==> src/rtl/ctrl_layer_seq_pkg.sv <==
// Shared types and constants for the layer-parameter sequencer.
// The descriptor holds terminal counts (count-1), so outputs can be driven without arithmetic.
package ctrl_layer_seq_pkg;

  // Array geometry of the NPU datapath.
  localparam int K           = 5;
  localparam int W           = 32;
  localparam int C1_NB_TILE  = 6;
  localparam int C1_NB_TILEB = 1;
  localparam int C1_NB_TILEC = 6;
  localparam int C2_NB_TILE  = 3;
  localparam int C2_NB_TILEB = 6;
  localparam int C2_NB_TILEC = 16;

  // Field widths of the terminal-count outputs.
  localparam int CLOG2K = $clog2(K);
  localparam int CLOG2W = $clog2(W);
  localparam int CLOG2T = 3;
  localparam int CLOG2B = 3;
  localparam int CLOG2C = 4;

  typedef struct packed {
    logic              opcode;
    logic              last;
    logic [CLOG2K-1:0] ksize;
    logic [CLOG2W-1:0] ckgate;
    logic [CLOG2T-1:0] i_tile;
    logic [CLOG2T-1:0] o_tile;
    logic [CLOG2B-1:0] ifmaps;
    logic [CLOG2C-1:0] ofmaps;
  } arv_desc_t;

  localparam int DESC_W = $bits(arv_desc_t);

  // The two layers of the original fixed network; C1 uses opcode 0, C2 opcode 1 and closes the sequence.
  localparam arv_desc_t ARV_DESC_C1 = '{
    opcode: 1'b0,
    last:   1'b0,
    ksize:  CLOG2K'(K - 1),
    ckgate: CLOG2W'(W - K),
    i_tile: CLOG2T'(C1_NB_TILE - 1),
    o_tile: CLOG2T'(C1_NB_TILE - 1),
    ifmaps: CLOG2B'(C1_NB_TILEB - 1),
    ofmaps: CLOG2C'(C1_NB_TILEC - 1)
  };

  localparam arv_desc_t ARV_DESC_C2 = '{
    opcode: 1'b1,
    last:   1'b1,
    ksize:  CLOG2K'(K - 1),
    ckgate: CLOG2W'(1),
    i_tile: CLOG2T'(C2_NB_TILE - 1),
    o_tile: CLOG2T'(C2_NB_TILE - 1),
    ifmaps: CLOG2B'(C2_NB_TILEB - 1),
    ofmaps: CLOG2C'(C2_NB_TILEC - 1)
  };

  typedef enum logic [2:0] {
    SEQ_IDLE,
    SEQ_LOAD,
    SEQ_ISSUE,
    SEQ_RUN,
    SEQ_DONE
  } seq_state_t;

endpackage

==> src/rtl/ctrl_layer_seq_if.sv <==
// Configuration, control and layer-parameter bus between the NPU controller and the sequencer.
// The master is the controller side; the slave is the sequencer.
interface ctrl_layer_seq_if #(parameter int NLAYER = 4);
  import ctrl_layer_seq_pkg::*;

  localparam int CLOG2L = $clog2(NLAYER);

  logic              cfg_we;
  logic [CLOG2L-1:0] cfg_addr;
  logic [DESC_W-1:0] cfg_wdata;
  logic              cfg_err;
  logic              start;
  logic              abort;
  logic              prm_valid;
  logic              prm_ready;
  logic              layer_done;
  logic              opcode;
  logic [CLOG2K-1:0] arv_ksize;
  logic [CLOG2W-1:0] arv_ckgate;
  logic [CLOG2T-1:0] arv_i_tile;
  logic [CLOG2T-1:0] arv_o_tile;
  logic [CLOG2B-1:0] arv_ifmaps;
  logic [CLOG2C-1:0] arv_ofmaps;
  logic [CLOG2L-1:0] layer_idx;
  logic              busy;
  logic              done;
  logic              seq_err;

  modport master (
    output cfg_we, cfg_addr, cfg_wdata, start, abort, prm_ready, layer_done,
    input  cfg_err, prm_valid, opcode, arv_ksize, arv_ckgate, arv_i_tile, arv_o_tile,
           arv_ifmaps, arv_ofmaps, layer_idx, busy, done, seq_err
  );

  modport slave (
    input  cfg_we, cfg_addr, cfg_wdata, start, abort, prm_ready, layer_done,
    output cfg_err, prm_valid, opcode, arv_ksize, arv_ckgate, arv_i_tile, arv_o_tile,
           arv_ifmaps, arv_ofmaps, layer_idx, busy, done, seq_err
  );

endinterface

==> src/rtl/ctrl_layer_seq_tbl.sv <==
// Descriptor table: NLAYER flopped slots, one synchronous write port and one
// combinational read port. Reset restores the C1/C2 network in slots 0 and 1.
module ctrl_layer_tbl
  import ctrl_layer_seq_pkg::*;
#(
  parameter int NLAYER = 4
) (
  input  logic                       clk,
  input  logic                       rst,
  input  logic                       we,
  input  logic [$clog2(NLAYER)-1:0]  waddr,
  input  arv_desc_t                  wdata,
  input  logic [$clog2(NLAYER)-1:0]  raddr,
  output arv_desc_t                  rdata
);

  arv_desc_t mem [NLAYER];

  // Slot storage: defaults on reset, otherwise take accepted writes to existing slots.
  always_ff @(posedge clk) begin
    if (rst) begin
      for (int i = 0; i < NLAYER; i++) begin
        mem[i] <= '0;
      end
      mem[0] <= ARV_DESC_C1;
      mem[1] <= ARV_DESC_C2;
    end else if (we && (int'(waddr) < NLAYER)) begin
      mem[waddr] <= wdata;
    end
  end

  assign rdata = mem[raddr];

endmodule

==> src/rtl/ctrl_layer_seq.sv <==
// Layer-parameter sequencer: walks the descriptor table from slot 0, issuing one
// layer per valid/ready handshake and advancing on layer_done until a descriptor
// marked last (or the final slot) completes.
module ctrl_layer_seq
  import ctrl_layer_seq_pkg::*;
#(
  parameter int NLAYER = 4
) (
  input  logic             clk,
  input  logic             rst,
  ctrl_layer_seq_if.slave  bus
);

  localparam int CLOG2L = $clog2(NLAYER);
  localparam logic [CLOG2L-1:0] LAST_IDX = CLOG2L'(NLAYER - 1);

  seq_state_t        state;
  seq_state_t        state_next;
  logic [CLOG2L-1:0] idx;
  logic [CLOG2L-1:0] idx_next;
  arv_desc_t         rd_desc;
  arv_desc_t         cur_desc;
  logic              cfg_accept;
  logic              start_accept;
  logic              cfg_err;
  logic              seq_err;

  // Table writes are only safe while no sequence is reading the table.
  assign cfg_accept   = bus.cfg_we && (state == SEQ_IDLE);
  assign start_accept = bus.start && !bus.abort && (state == SEQ_IDLE);

  ctrl_layer_tbl #(
    .NLAYER (NLAYER)
  ) u_tbl (
    .clk   (clk),
    .rst   (rst),
    .we    (cfg_accept),
    .waddr (bus.cfg_addr),
    .wdata (arv_desc_t'(bus.cfg_wdata)),
    .raddr (idx),
    .rdata (rd_desc)
  );

  // Next-state and slot-index decode; abort overrides everything and IDLE always restarts at slot 0.
  always_comb begin
    state_next = state;
    idx_next   = idx;
    case (state)
      SEQ_IDLE:  if (bus.start) state_next = SEQ_LOAD;
      SEQ_LOAD:  state_next = SEQ_ISSUE;
      SEQ_ISSUE: if (bus.prm_ready) state_next = SEQ_RUN;
      SEQ_RUN: begin
        if (bus.layer_done) begin
          if (cur_desc.last || (idx == LAST_IDX)) begin
            state_next = SEQ_DONE;
          end else begin
            state_next = SEQ_LOAD;
            idx_next   = idx + CLOG2L'(1);
          end
        end
      end
      SEQ_DONE:  state_next = SEQ_IDLE;
      default:   state_next = SEQ_IDLE;
    endcase
    if (bus.abort) begin
      state_next = SEQ_IDLE;
    end
    if (state_next == SEQ_IDLE) begin
      idx_next = '0;
    end
  end

  // State and slot-index registers.
  always_ff @(posedge clk) begin
    if (rst) begin
      state <= SEQ_IDLE;
      idx   <= '0;
    end else begin
      state <= state_next;
      idx   <= idx_next;
    end
  end

  // Output descriptor register: captured in LOAD, then held until the next LOAD.
  always_ff @(posedge clk) begin
    if (rst) begin
      cur_desc <= '0;
    end else if (state == SEQ_LOAD) begin
      cur_desc <= rd_desc;
    end
  end

  // Error flags: cfg_err pulses for a rejected write, seq_err sticks until the next accepted start.
  always_ff @(posedge clk) begin
    if (rst) begin
      cfg_err <= 1'b0;
      seq_err <= 1'b0;
    end else begin
      cfg_err <= bus.cfg_we && (state != SEQ_IDLE);
      if (bus.layer_done && (state != SEQ_RUN)) begin
        seq_err <= 1'b1;
      end else if (start_accept) begin
        seq_err <= 1'b0;
      end
    end
  end

  assign bus.prm_valid  = (state == SEQ_ISSUE);
  assign bus.busy       = (state != SEQ_IDLE);
  assign bus.done       = (state == SEQ_DONE);
  assign bus.layer_idx  = idx;
  assign bus.opcode     = cur_desc.opcode;
  assign bus.arv_ksize  = cur_desc.ksize;
  assign bus.arv_ckgate = cur_desc.ckgate;
  assign bus.arv_i_tile = cur_desc.i_tile;
  assign bus.arv_o_tile = cur_desc.o_tile;
  assign bus.arv_ifmaps = cur_desc.ifmaps;
  assign bus.arv_ofmaps = cur_desc.ofmaps;
  assign bus.cfg_err    = cfg_err;
  assign bus.seq_err    = seq_err;

endmodule

==> src/flat_wrapper.sv <==
// flat-port wrapper written by rule: the top's interface ports become plain ports
module ctrl_layer_seq_flat import ctrl_layer_seq_pkg::*;
#(
  parameter int NLAYER = 4
)
  (clk, rst, bus_cfg_we, bus_cfg_addr, bus_cfg_wdata, bus_start, bus_abort, bus_prm_ready, bus_layer_done, bus_cfg_err, bus_prm_valid, bus_opcode, bus_arv_ksize, bus_arv_ckgate, bus_arv_i_tile, bus_arv_o_tile, bus_arv_ifmaps, bus_arv_ofmaps, bus_layer_idx, bus_busy, bus_done, bus_seq_err);
  ctrl_layer_seq_if #(.NLAYER(NLAYER)) bus_i ();
  input  logic clk;
  input  logic rst;
  input wire logic [$bits(bus_i.cfg_we)-1:0] bus_cfg_we;
  input wire logic [$bits(bus_i.cfg_addr)-1:0] bus_cfg_addr;
  input wire logic [$bits(bus_i.cfg_wdata)-1:0] bus_cfg_wdata;
  input wire logic [$bits(bus_i.start)-1:0] bus_start;
  input wire logic [$bits(bus_i.abort)-1:0] bus_abort;
  input wire logic [$bits(bus_i.prm_ready)-1:0] bus_prm_ready;
  input wire logic [$bits(bus_i.layer_done)-1:0] bus_layer_done;
  output wire logic [$bits(bus_i.cfg_err)-1:0] bus_cfg_err;
  output wire logic [$bits(bus_i.prm_valid)-1:0] bus_prm_valid;
  output wire logic [$bits(bus_i.opcode)-1:0] bus_opcode;
  output wire logic [$bits(bus_i.arv_ksize)-1:0] bus_arv_ksize;
  output wire logic [$bits(bus_i.arv_ckgate)-1:0] bus_arv_ckgate;
  output wire logic [$bits(bus_i.arv_i_tile)-1:0] bus_arv_i_tile;
  output wire logic [$bits(bus_i.arv_o_tile)-1:0] bus_arv_o_tile;
  output wire logic [$bits(bus_i.arv_ifmaps)-1:0] bus_arv_ifmaps;
  output wire logic [$bits(bus_i.arv_ofmaps)-1:0] bus_arv_ofmaps;
  output wire logic [$bits(bus_i.layer_idx)-1:0] bus_layer_idx;
  output wire logic [$bits(bus_i.busy)-1:0] bus_busy;
  output wire logic [$bits(bus_i.done)-1:0] bus_done;
  output wire logic [$bits(bus_i.seq_err)-1:0] bus_seq_err;
  assign bus_i.cfg_we = bus_cfg_we;
  assign bus_i.cfg_addr = bus_cfg_addr;
  assign bus_i.cfg_wdata = bus_cfg_wdata;
  assign bus_i.start = bus_start;
  assign bus_i.abort = bus_abort;
  assign bus_i.prm_ready = bus_prm_ready;
  assign bus_i.layer_done = bus_layer_done;
  assign bus_cfg_err = bus_i.cfg_err;
  assign bus_prm_valid = bus_i.prm_valid;
  assign bus_opcode = bus_i.opcode;
  assign bus_arv_ksize = bus_i.arv_ksize;
  assign bus_arv_ckgate = bus_i.arv_ckgate;
  assign bus_arv_i_tile = bus_i.arv_i_tile;
  assign bus_arv_o_tile = bus_i.arv_o_tile;
  assign bus_arv_ifmaps = bus_i.arv_ifmaps;
  assign bus_arv_ofmaps = bus_i.arv_ofmaps;
  assign bus_layer_idx = bus_i.layer_idx;
  assign bus_busy = bus_i.busy;
  assign bus_done = bus_i.done;
  assign bus_seq_err = bus_i.seq_err;
  ctrl_layer_seq #(.NLAYER(NLAYER)) u_core (.clk(clk), .rst(rst), .bus(bus_i));
endmodule
==> config.mk <==
export PLATFORM = asap7
export DESIGN_NAME = ctrl_layer_seq_flat
export DESIGN_NICKNAME = d
export VERILOG_FILES = /design/src/rtl/ctrl_layer_seq_pkg.sv /design/src/rtl/ctrl_layer_seq_if.sv /design/src/rtl/ctrl_layer_seq_tbl.sv /design/src/rtl/ctrl_layer_seq.sv /design/src/flat_wrapper.sv
export SDC_FILE = /design/constraint.sdc
export NUM_CORES = 1
export LEC_CHECK = 0
export ABC_AREA = 1
export BUFFER_PORTS_ARGS = -buffer_cell BUFx2_ASAP7_75t_R
export CELL_PAD_IN_SITES_DETAIL_PLACEMENT = 0
export CELL_PAD_IN_SITES_GLOBAL_PLACEMENT = 2
export CORE_MARGIN = 1
export CORE_UTILIZATION = 44
export CORNER = WC
export CTS_CLUSTER_SIZE = 28
export DETAILED_ROUTE_END_ITERATION = 6
export GPL_TIMING_DRIVEN = 0
export MAX_ROUTING_LAYER = M5
export PLACE_DENSITY = 0.95
export SETUP_SLACK_MARGIN = 30.0
export SLEW_MARGIN = 10
export SYNTH_ARGS = -nofsm -noshare
export SYNTH_HDL_FRONTEND = slang
export SYNTH_HIERARCHICAL = 1
export SYNTH_MINIMUM_KEEP_SIZE = 0
export SYNTH_SLANG_ARGS = --single-unit
==> constraint.sdc <==
# times in ps, capacitances in fF
create_clock -name clk -period 1055 [get_ports clk]
set_clock_uncertainty 20 [all_clocks]
set_input_delay 158.25 -clock clk [delete_from_list [all_inputs] [get_ports clk]]
set_output_delay 158.25 -clock clk [all_outputs]
set_load 2 [all_outputs]
==> flow_results.org, run 1 <==
** Cells and area
- Area grow syn2layout :: 14.7%
- In the final layout, flip-flops and latches occupy 35.6 um2.
- Of the cells placed in the final design, the portion with a size suffix greater than 1 is 0.354.
- Fill cells :: 1,005
- Final #Nets :: 782
- For this run, the number of standard cells in the final layout without fillers is 869.
- Leading cell type in the layout, fill and taps excluded :: DFFHQNx1
- Leaving out fill and tap cells, the most frequent cells in the layout are DFFHQNx1, BUFx2, INVx1, NAND3x1, OAI21x1.
- ANT cells :: 0
- Summing all multi-input logic gate instances after layout gives 45.2 um2.
- Measured on the finished design, the core utilization comes to 0.515.
- Post-layout instance area :: 107 um2

** Critical path
- Family with the most delay on the worst path :: buffers and inverters
- Crit-path max cell delay :: 74 ps
- Highest-delay cell along the critical path :: DFFHQNx1
- The worst register-to-register path has a setup slack of 560 ps.
- STA classifies the critical path startpoint as a register.
- Worst Setup Path Type :: reg2out
- The number of buffers and inverters on the critical path is 3.
- Worst Path Max Fanout :: 6
- The worst register-to-register path ends at u_core/bus.arv_i_tile[0].
- Kind of end point of the critical path :: output port
- Reg-to-reg critical path startpoint :: u_core/bus.layer_idx[0]
- STA puts the critical path data required time at 877 ps.
- Worst setup startpoint :: u_core/state[1]
- Measured in cells, the most critical reg-to-reg path has a length of 9.
- Ordered list of cells on the worst path :: BUFx3 -> INVx1 -> AND3x1 -> BUFx2
- Arrival @ worst endpoint :: 333 ps

** Routing
- Wirelength per Cell :: 2.13 um
- Number of design rule violations left after detail routing :: 0
- The first detailed-routing pass took 3 iterations.
- Vias :: 5,811
- Wire segments on M3 add up to 914 um in the final route.
- After detailed routing, the wire length on M2 is 752 um.
- Average via count per standard cell :: 6.69
- Antenna Violating Nets Remaining :: 0
- Final Routed Wirelength :: 1.85 mm
- Wire segments on M4 add up to 134 um in the final route.
- After the first detailed-routing iteration, the DRC count stood at 65.

** STA
- Final Max Slew Viols :: 0
- In the post-route analysis, the smallest setup slack over all paths is 544 ps.
- Actual transition at the worst max-transition pin :: 125 ps
- Final-report hold violation count :: 0
- Setup tns final :: 0 ps
- RSZ-0062 raised after global routing :: no
- Dividing the final minimum period by the clock period gives 0.485.
- Timing would allow up to 1.96 GHz.
- Relative slew slack :: 0.609
- # setup viols final :: 0
- For the finished layout, the period the worst path requires is 511 ps.
- Worst hold margin :: 46.2 ps

** Clock network
- Clock latency on the worst-skew pair :: 125 ps
- Clock tree from TritonCTS :: built
- Cts-stage hold buffer count :: 0
- Number of buffers inserted by post-CTS setup repair :: 0
- Counting every sink on the clock net gives 122.
- In this run the clock root is driven by a BUFx4.
- Total number of H-tree levels :: 4
- Post-CTS resize count :: 0
- Clock transition at the register clock pins on the worst setup and hold paths after CTS :: 21 ps
- Maximum count of clock buffers along a single path :: 2
- Number of buffers inserted during clock tree synthesis :: 17

** Placement
- Routability-driven placement finished with a final weighted congestion of 0.583.
- Prior to clock tree synthesis, the placed netlist has a worst setup slack of 536 ps.
- Placed wire-length estimate :: 1.37 mm
- Cell Area, Placed :: 101 um2
- During placement, the flow inserted port buffers numbering 60.
- The number of placed instances, taps included, is 837.

** Pwr
- Total leakage power :: 1490 nW
- Switching Fraction :: 0.239
- VDD sags by at most 1.03 mV.
- Switching power total :: 0.0685 mW
- The share of total power dissipated in the clock network is 0.480.
- Proportion of power drawn by combinational gates :: 0.114
- Power density over the cells :: 2680 nW/um2
- The design draws 0.287 mW.
- Share of power burned in registers :: 0.406
- Internal power comes to 0.217 mW.

** Synthesis
- Counting every instance in the synthesized netlist gives 671.
- The biggest area contributor in the post-synthesis netlist is DFFHQNx1.
- Area share of the largest cell type after synthesis :: 0.381
- Of all flip-flops after synthesis, the portion carrying an async set or reset was 0.
- In the synthesized netlist the dominant register cell turns out to be DFFHQNx1.
- Number of flip-flops and latches in the synthesized netlist :: 122
- The share of the Yosys chip area taken by registers is 0.381.
- Summing every instance area after synthesis gives 93.3 um2.
- In this run the mean area of a mapped cell was 0.139 um2.
- Sorting the synthesized cells by area gives the leading types as DFFHQNx1, NAND3x1, OAI21x1, AND2x2, AO21x1.
- The netlist uses 27 different library cells.
- For this run, the number of Yosys warnings is 34.
- Synthesis produced a netlist with a net count of 703.

** Global route
- Entering global routing, the biggest net connects 17 pins.
- After global routing the overflow that remains totals 0.
- Wire length of the first global-routing pass :: 2.90 mm
- The via count of the first global-routing pass is 5,522.
- In the global route stage, overall resource usage came out at 0.109.

** Die
- The die covers 274 um2.
- After floorplanning, the core was sized to cover 208 um2.
- The initial utilization of the core area, before any placement, comes to 0.449.
- Standard-cell row count :: 53
- Die width :: 16.6 um
- The floorplan step set the die height to 16.6 um.
- Ports :: 61

** Min path
- The worst hold path belongs to the class in2reg.
- Counting instances, the worst hold path has a depth of 2.
- Startpoint of the worst hold path :: bus_cfg_we
- Hold Path End :: u_core/bus.cfg_err

** Run
- # Max-Cap Violations :: 0

** Run status
- Result of the run :: finished clean
worst max path at each step:
stage | to | cells past startpoint
floorplan | u_core/u_tbl/mem[1][10] | 7
global placement | u_core/u_tbl/mem[1][18] | 8
detailed placement | u_core/u_tbl/mem[1][19] | 8
CTS | bus_busy | 3
global route | bus_busy | 3
finish | bus_prm_valid | 4
cell type report:
cell class	count	area share
Inverter	77	0.0322
Buffer	92	0.0854
Timing Repair Buffer	60	0.0409
Tap cell	106	0.0289
Clock inverter	9	0.00736
Clock buffer	23	0.0508
Multi-Input combinational cell	380	0.422
Sequential cell	122	0.332
power groups by stage:
stage	Combinational (mW)	Clock, mW	Sequential (mW)
final	0.0328	0.137	0.116
after global routing	0.0342	0.142	0.117
after CTS	0.0330	0.138	0.116
after detailed placement	0.0329	0	0.120
after global placement	0.0326	0	0.120
after floorplan	0.0247	0	0.120
synthesized netlist by cell type (5+ instances only):
cell type    n
NOR2x1       9
BUFx2       51
AOI21x1     19
AOI22x1     11
OAI22x1     24
OAI21x1     71
OA211x2     22
INVx2        5
INVx1       72
NOR3x1      12
AND2x2      51
AO21x1      48
BUFx3       14
DFFHQNx1   122
BUFx6f      21
NAND2x1     29
NAND3x1     72
kinds of logic after synthesis:
logic type	synth area share
buffers and inverters	0.135
AOI/OAI and AO/OA	0.242
and+or+nand+nor	0.240
xor gates and xnor gates	0.00172
DFF	0.381
sequential cells by signal, summed over array words and instances (netlist names), 3 cells and up:
| signal | flops |
|---|---|
| u_core/bus.arv_ksize | 3 |
| u_core/u_tbl/mem | 92 |
| u_core/bus.arv_o_tile | 3 |
| u_core/bus.arv_ifmaps | 3 |
| u_core/bus.arv_i_tile | 3 |
| u_core/bus.arv_ofmaps | 4 |
| u_core/bus.arv_ckgate | 5 |
| u_core/state | 3 |
routing by layer:
metal	share of wire	global-route usage	vias up
M6	0	-	0
M5	0.027	0.0246	0
M3	0.49	0.170	287
M4	0.072	0.0211	47
M1	-	-	2358
M2	0.41	0.194	3119
M7	0	-	-
(Power assumes the default switching activity.)
==> run 2, diff against run 1 <==
--- a/config.mk
+++ b/config.mk
@@ -10,13 +10,13 @@
 export CELL_PAD_IN_SITES_DETAIL_PLACEMENT = 0
 export CELL_PAD_IN_SITES_GLOBAL_PLACEMENT = 2
 export CORE_MARGIN = 1
-export CORE_UTILIZATION = 44
+export CORE_UTILIZATION = 37
 export CORNER = WC
 export CTS_CLUSTER_SIZE = 28
 export DETAILED_ROUTE_END_ITERATION = 6
 export GPL_TIMING_DRIVEN = 0
 export MAX_ROUTING_LAYER = M5
-export PLACE_DENSITY = 0.95
+export PLACE_DENSITY = 0.87
 export SETUP_SLACK_MARGIN = 30.0
 export SLEW_MARGIN = 10
 export SYNTH_ARGS = -nofsm -noshare
==> constraint.sdc (replaced) <==
# times in ps, capacitances in fF
create_clock -name clk -period 413 [get_ports clk]
set_clock_uncertainty 20 [all_clocks]
set_input_delay 61.95 -clock clk [delete_from_list [all_inputs] [get_ports clk]]
set_output_delay 61.95 -clock clk [all_outputs]
set_load 2 [all_outputs]
==> run 2 against run 1 <==
- register-to-register slack got worse by 560 ps
- sequential power rose to 2.6 times the previous value
- combinational power rose to 3.4 times the previous value
- clock power rose by 100%
- via count rose by 11%
- non-clock buffer count rose by 110
- cell count rose by 13%
- first-iteration DRC count rose by 49%
- total power rose by 140%
- critical path type is now reg2reg
- critical endpoint is now u_core/bus.arv_ksize[0]
==> flow_results.org, run 2 (same netlist as run 1, synthesis figures left out) <==
** Run status
- Result of the run :: finished clean (unchanged)

** Global route
- Total congestion overflow :: 0 (unchanged)
- Overall Global Routing Usage :: 0.104 (was 0.109)
- The routing usage on M2 came to 0.190 (was 0.194).
- GR Util M3 :: 0.159 (was 0.170)
- The M4 track demand over resource is 0.0172 (was 0.0211).
- Wire length of the first global-routing pass :: 3.18 mm (was 2.90 mm)
- The pin count of the biggest net entering global routing came to 17 (unchanged).
- Busiest layer in global routing :: M2 (unchanged)
- The via count of the first global-routing pass came to 5,927 (was 5,522).

** Die
- The vertical die dimension came to 17.9 um (was 16.6 um).
- The effective utilization at floorplan came to 0.377 (was 0.449).
- Standard-cell row count :: 58 (was 53)
- Die width :: 17.9 um (was 16.6 um)
- Placeable core region :: 248 um2 (was 208 um2)
- The die area is 320 um2 (was 274 um2).
- The top-level port count is 61 (unchanged).

** Pwr
- The part of the total power dissipated in the clock network is 0.401 (was 0.480).
- Peak supply drop :: 2.36 mV (was 1.03 mV)
- Total leakage power :: 1830 nW (was 1490 nW)
- Share of power burned in registers :: 0.435 (was 0.406)
- The combinational fraction of design power is 0.163 (was 0.114).
- Switching power total :: 0.169 mW (was 0.0685 mW)
- Cell-internal power :: 0.512 mW (was 0.217 mW)
- Switching Fraction :: 0.247 (was 0.239)
- Power density over the cells :: 5550 nW/um2 (was 2680 nW/um2)
- Total power :: 0.683 mW (was 0.287 mW)

** Critical path
- The arrival time of the worst setup path was 489 ps (was 333 ps).
- The critical path start-end classification is reg2reg (was reg2out).
- The cell count of the worst reg-to-reg path came to 9 (unchanged).
- The setup slack of the worst register-to-register path came to 4 ps (was 560 ps).
- Reg-to-reg critical path startpoint :: u_core/bus.layer_idx[0] (unchanged)
- The type of element launching the critical path is a register (unchanged).
- The largest fanout on the critical path is 5 (was 6).
- The element type at the critical path end was a register (was output port).
- WP data required :: 494 ps (was 877 ps)
- The capture point of the worst reg-to-reg path was u_core/bus.arv_ksize[0] (was u_core/bus.arv_i_tile[0]).

** Cells and area
- Final #Nets :: 893 (was 782)
- Area grow syn2layout :: 31.8% (was 14.7%)
- Share of layout cells above drive strength 1 :: 0.480 (was 0.354)
- The most common cell after layout, fill and taps aside is BUFx2 (was DFFHQNx1).
- Most frequent cells in the layout :: BUFx2, DFFHQNx1, OAI21x1 (was DFFHQNx1, BUFx2, INVx1, NAND3x1, OAI21x1)
- The number of standard cells in the layout, taps in and fillers out was 985 (was 869).
- The post-route standard cell area excluding fillers is 123 um2 (was 107 um2).
- Sequential cell area :: 35.6 um2 (unchanged)
- The area used by multi-input combinational logic was 49.4 um2 (was 45.2 um2).
- ANT cells :: 0 (unchanged)
- Register name with the most flops :: u_core/u_tbl/mem (unchanged)
- The flip-flop count of the largest register after layout was 92 (unchanged).
- The number of filler cells placed in the layout was 1,213 (was 1,005).

** Clock network
- Clock net sink count :: 122 (unchanged)
- Maximum count of clock buffers along a single path :: 2 (unchanged)
- Root Buffer :: BUFx4 (unchanged)
- The CTS tree is built (unchanged).
- The clock insertion delay at the later pin of the skew report is 123 ps (was 125 ps).
- Total number of H-tree levels :: 4 (unchanged)
- The clock input transition at the sequential cells of the worst setup and hold paths was 21 ps (about the same).
- The TritonCTS buffer count came to 17 (unchanged).

** STA
- The relative max-transition margin is 0.282 (was 0.609).
- Actual transition at the worst max-transition pin :: 230 ps (was 125 ps)
- The count of final max-slew check failures is 0 (unchanged).
- RSZ-0062 raised after global routing: yes (was no).
- After layout, the minimum clock period comes to 409 ps.
- Setup tns final :: 0 ps (unchanged)
- Dividing the final minimum period by the clock period gives 0.989.
- The final setup violation count was 0 (unchanged).
- Highest attainable clock frequency :: 2.45 GHz
- Final-report hold violation count :: 0 (unchanged)

** Run
- # Max-Cap Violations :: 0 (unchanged)

** Routing
- The total vias in the final route is 6,440 (was 5,811).
- The amount of wire on M3 after detailed routing came to 1.07 mm (was 914 um).
- The total iterations of the first detailed-routing run is 4 (was 3).
- Wirelength per Cell :: 2.18 um (was 2.13 um)
- The number of antenna-violating nets in the routed design is 0 (unchanged).
- The M4 wire length was 135 um (was 134 um).
- Average via count per standard cell :: 6.54 (was 6.69)
- The number of DRC markers in iteration 0 is 97 (was 65).
- Final Routed Wirelength :: 2.15 mm (was 1.85 mm)
- Number of design rule violations left after detail routing :: 0 (unchanged)
- DRT M2 WL :: 897 um (was 752 um)

** Placement
- The quantity of I/O buffers inserted on ports is 60 (unchanged).
- The total half-perimeter wirelength after legalization and detailed placement came to 1.44 mm (was 1.37 mm).
- The placed instance area was 102 um2 (was 101 um2).
- The total instance count after detailed placement was 847 (was 837).
- The placer congestion estimate was 0.580 (was 0.583).

** Min path
- The hold-critical path endpoint is u_core/u_tbl/mem[0][1] (was u_core/bus.cfg_err).
- Worst Hold Depth :: 4 (was 2)
- The hold path startpoint is bus_cfg_wdata[1] (was bus_cfg_we).
- The worst min-delay path category is in2reg (unchanged).
-- run 2: cell types whose count changed in the layout (fill, tap and decap cells not counted), sizes merged --
cell / previous run / this run
INV: 86 / 79
BUF: 175 / 288
-- run 2: area by class of cell --
type	count	area share
Tap cell	116	0.0275
Clock inverter	1	0.000593
Timing Repair Buffer	170	0.115
Clock buffer	26	0.0366
Sequential cell	122	0.289
Timing Repair inverter	1	0.000474
Inverter	77	0.0296
Buffer	92	0.0998
Multi-Input combinational cell	380	0.401
-- run 2: per-layer routing --
metal / up-vias / share of wire
M1: 2548 / -
M2: 3557 / 0.42
M3: 288 / 0.50
M4: 47 / 0.063
M5: 0 / 0.022
M6: 0 / 0
M7: - / 0
-- run 2: what timing repair did --
item                                    in CTS  in global routing
endpoints found under the hold margin       96                  4
setup buffers                               21                 11
cloned                                       4                  6
endpoints found under the setup margin     106                117
pin swaps                                    1                  8
hold buffers                                66                  3
gates resized for setup                     43                 73
-- run 2: worst max-delay path by stage --
stage | start | to
6_report | u_core/bus.layer_idx[0] | u_core/bus.arv_ksize[0]
5_1_grt | u_core/state[0] | u_core/u_tbl/mem[2][12]
4_1_cts | u_core/state[1] | bus_prm_valid
3_3_place_gp | u_core/state[2] | u_core/u_tbl/mem[3][18]
3_5_place_dp | u_core/state[2] | u_core/u_tbl/mem[2][6]
2_1_floorplan | u_core/state[2] | u_core/u_tbl/mem[1][5]
-- run 2: power by group through the flow --
stage	registers, mW	logic [mW]	clock network (mW)
finish	0.297	0.111	0.274
global placement	0.306	0.0832	0
floorplan	0.305	0.0623	0
CTS	0.297	0.0964	0.276
detailed placement	0.306	0.0839	0
global route	0.298	0.116	0.286
-- run 2: worst max-delay path, cell delays in order (launching register included) --
cell and delay [ps]:
DFFHQNx1 90, INVx3 35, INVx4 28, BUFx4 52, AO21x1 39, OAI22x1 23, INVx1 18, NAND2x1 15
OA211x2 42, BUFx6f 24
-- run 2: per-stage QoR --
stage | setup slack, ps | hold WS, ps | util
2_1_floorplan | 19.5 | 45.9 | -
3_3_place_gp | -15.6 | 54.9 | 0.413
3_5_place_dp | -22.0 | 55.6 | 0.413
4_1_cts | 10.3 | 0.238 | 0.466
5_1_grt | -7.56 | 2.42 | 0.497
6_report | 4.48 | 8.01 | 0.497
==> run 3, diff against run 2 <==
--- a/config.mk
+++ b/config.mk
@@ -6,7 +6,7 @@
 export NUM_CORES = 1
 export LEC_CHECK = 0
 export ABC_AREA = 1
-export BUFFER_PORTS_ARGS = -buffer_cell BUFx2_ASAP7_75t_R
+export BUFFER_PORTS_ARGS = -buffer_cell BUFx4_ASAP7_75t_R
 export CELL_PAD_IN_SITES_DETAIL_PLACEMENT = 0
 export CELL_PAD_IN_SITES_GLOBAL_PLACEMENT = 2
 export CORE_MARGIN = 1
==> run 3 against run 2 <==
- the run now ends with setup timing unresolved
- largest power group is now clock
- cell count up 1.5%
- flip-flop and latch count is the same
- clock power increased by 33%
- register-to-register slack got worse by 7 ps
- utilization increased by 3.3 points
- wire length increased by 2.7%
==> flow_results.org, run 3 (same netlist as run 1, synthesis figures left out) <==
** Routing
- Number of design rule violations left after detail routing :: 0 (unchanged)
- The total vias in the final route came to 6,573 (was 6,440).
- The final routed wire length divided by cell count came to 2.21 um (was 2.18 um).
- The number of DRC markers in iteration 0 came to 84 (was 97).
- Iteration count of the initial detailed-routing pass :: 4 (unchanged)
- Final Routed Wirelength :: 2.21 mm (was 2.15 mm)
- The per-cell via count in the routed design was 6.57 (was 6.54).
- Antenna Violating Nets Remaining :: 0 (unchanged)

** Global route
- The overall routing resource usage is 0.107 (was 0.104).
- Via count of the first global-routing pass :: 6,098 (was 5,927)
- Wire length of the first global-routing pass :: 3.26 mm (was 3.18 mm)
- The pin count of the biggest net entering global routing came to 17 (unchanged).
- Total congestion overflow :: 0 (unchanged)

** Critical path
- Family with the most delay on the worst path :: buffers and inverters (unchanged)
- Highest-delay cell along the critical path :: DFFHQNx1 (unchanged)
- Crit-path max cell delay :: 80 ps (was 90 ps)
- The type of element launching the critical path is a register (unchanged).
- Among the stages of the critical path, the cell type that occurs most often is BUFx6f.
- The endpoint required time on the critical path was 504 ps (was 494 ps).
- Ordered list of cells on the worst path: BUFx6f -> AND4x2 -> BUFx2 -> BUFx6f -> AOI21x1 -> INVx1 -> BUFx6f -> OAI21x1 (was INVx3 -> INVx4 -> BUFx4 -> AO21x1 -> OAI22x1 -> INVx1 -> NAND2x1 -> OA211x2 -> BUFx6f).
- The critical path start-end classification is reg2reg (unchanged).
- The arrival time of the worst setup path was 507 ps (was 489 ps).
- Kind of end point of the critical path :: register (unchanged)
- The buffering stage count on the worst path with inverters included was 5 (unchanged).
- The largest fanout on the critical path came to 10 (was 5).

** Cells and area
- Share of layout cells above drive strength 1 :: 0.507 (was 0.480)
- Leading cell type in the layout, fill and taps excluded :: DFFHQNx1 (was BUFx2)
- Post-Route Utilization :: 0.529 (was 0.497)
- The number of filler cells placed in the layout was 1,182 (was 1,213).
- Final #Nets :: 903 (was 893)
- The largest register by flop count was u_core/u_tbl/mem (unchanged).
- Most frequent cells in the layout :: DFFHQNx1, BUFx2, OAI21x1 (was BUFx2, DFFHQNx1, OAI21x1)
- The flip-flop count of the largest register after layout came to 92 (unchanged).
- Area grow syn2layout :: 40.5% (was 31.8%)
- The post-route standard cell area excluding fillers is 131 um2 (was 123 um2).
- The count of inserted antenna diode cells was 0 (unchanged).

** Run
- The count of max-cap constraint violations was 0 (unchanged).

** STA
- Final-report hold violation count :: 0 (unchanged)
- Post-layout minimum cycle time :: 415 ps (was 409 ps)
- The post-route worst hold slack is 7.82 ps (was 8.01 ps).
- The worst-margin pin slew is 219 ps (was 230 ps).
- RSZ-0062 raised after global routing: yes (unchanged).
- Setup ws final :: -2.18 ps (was 4.48 ps)
- Share of the clock period used by the worst path :: 1.01 (was 0.989)
- The upper clock frequency limit came to 2.41 GHz (was 2.45 GHz).
- The count of final max-slew check failures came to 0 (unchanged).
- The relative max-transition margin was 0.315 (was 0.282).
- The final setup violation count is 7 (was 0).

** Pwr
- The power density over the cells is 5990 nW/um2 (was 5550 nW/um2).
- Total leakage power :: 2030 nW (was 1830 nW)
- Total power :: 0.786 mW (was 0.683 mW)
- Peak supply drop :: 2.55 mV (was 2.36 mV)

** Die
- Overall die area :: 320 um2 (unchanged)
- Ports :: 61 (unchanged)
- The row count came to 58 (unchanged).
- Die width :: 17.9 um (unchanged)
- The standard cell core area was 248 um2 (unchanged).
- The vertical die dimension was 17.9 um (unchanged).
- Initial core utilization :: 0.377 (unchanged)

** Run status
- Result of the run :: complete, but fails checks (was finished clean)
- The checks that failed: setup timing.

** Placement
- Routability Congestion :: 0.589 (was 0.580)
- Setup slack after placement :: -21.5 ps (was -22.0 ps)
- IO Port Bufs :: 60 (unchanged)
- Placed wire-length estimate :: 1.45 mm (was 1.44 mm)
- The placed instance area is 104 um2 (was 102 um2).

** Clock network
- The clock input transition at the sequential cells of the worst setup and hold paths is 22 ps (was 21 ps).
- The CTS tree was built (unchanged).
- The count of clock tree sinks is 122 (unchanged).
- Total number of H-tree levels :: 4 (unchanged)
- The buffer cell driving the clock tree root is BUFx4 (unchanged).
- The worst-case clock buffer depth was 2 (unchanged).
- Clock latency on the worst-skew pair :: 125 ps (was 123 ps)
- Number of buffers inserted during clock tree synthesis :: 17 (unchanged)

** Min path
- Worst min path class :: in2reg (unchanged)
-- run 3: cell types whose count changed in the layout (fill, tap and decap cells not counted), moves of 3 or more --
cell | before | now
BUFx6f | 38 | 45
NAND3x2 | 31 | 47
BUFx24 | 0 | 4
BUFx4f | 12 | 15
BUFx12f | 21 | 24
BUFx2 | 180 | 120
NAND3x1 | 41 | 25
BUFx4 | 2 | 53
AND2x2 | 51 | 45
AND2x4 | 1 | 7
BUFx3 | 17 | 20
-- run 3: what timing repair did --
| item | CTS | global route |
|---|---|---|
| gates resized for setup | 78 | 90 |
| gates cloned | 6 | 7 |
| endpoints found under the setup margin | 106 | 129 |
| pin swaps | 11 | 14 |
| setup buffers | 26 | 17 |
| endpoints found under the hold margin | 95 | 19 |
| hold buffers | 52 | 14 |
-- run 3: final cells by class --
cell class	count	area, um2	area share
multi-input combinational	380	51.9	0.396
clock buffer	28	6.15	0.0469
sequential	122	35.6	0.271
buffer	92	12.5	0.0953
inverter	77	3.66	0.0279
clock inverter	4	0.321	0.00245
timing repair buffer	181	17.6	0.134
tap	116	3.38	0.0258
-- run 3: metrics by stage --
stage,instances,setup TNS [ps]
after global placement,847,-769
after CTS,963,0
after detailed placement,847,-1077
final,1000,-7.33
after floorplan,671,0
after global routing,1000,-416
-- run 3: worst paths after layout --
kind / slack, ps / cells past startpoint / startpoint / end
setup / recovery: -2 / 8 / u_core/state[2] / u_core/u_tbl/mem[0][1]
hold / removal: 8 / 4 / bus_cfg_wdata[19] / u_core/u_tbl/mem[2][19]
setup reg to reg: -2 / 8 / u_core/state[2] / u_core/u_tbl/mem[0][1]
hold reg to reg: 55 / 1 / u_core/u_tbl/mem[2][16] / u_core/u_tbl/mem[2][16]
-- run 3: worst min-delay path, delay by kind of cell --
family | cells | cell delay [ps]
compound gates | 1 | 12
simple gates | 1 | 27
buf+inv | 2 | 69
-- run 3: routing by layer --
| metal | GRT usage | wire length, um |
|---|---|---|
| M7 | - | 0 |
| M6 | - | 0 |
| M5 | 0.0194 | 37 |
| M4 | 0.0185 | 145 |
| M3 | 0.162 | 1110 |
| M2 | 0.198 | 913 |
-- run 3: power breakdown --
part	switching [mW]	internal, mW
clock	0.116	0.249
combinational	0.0636	0.0581
sequential	0.00594	0.291
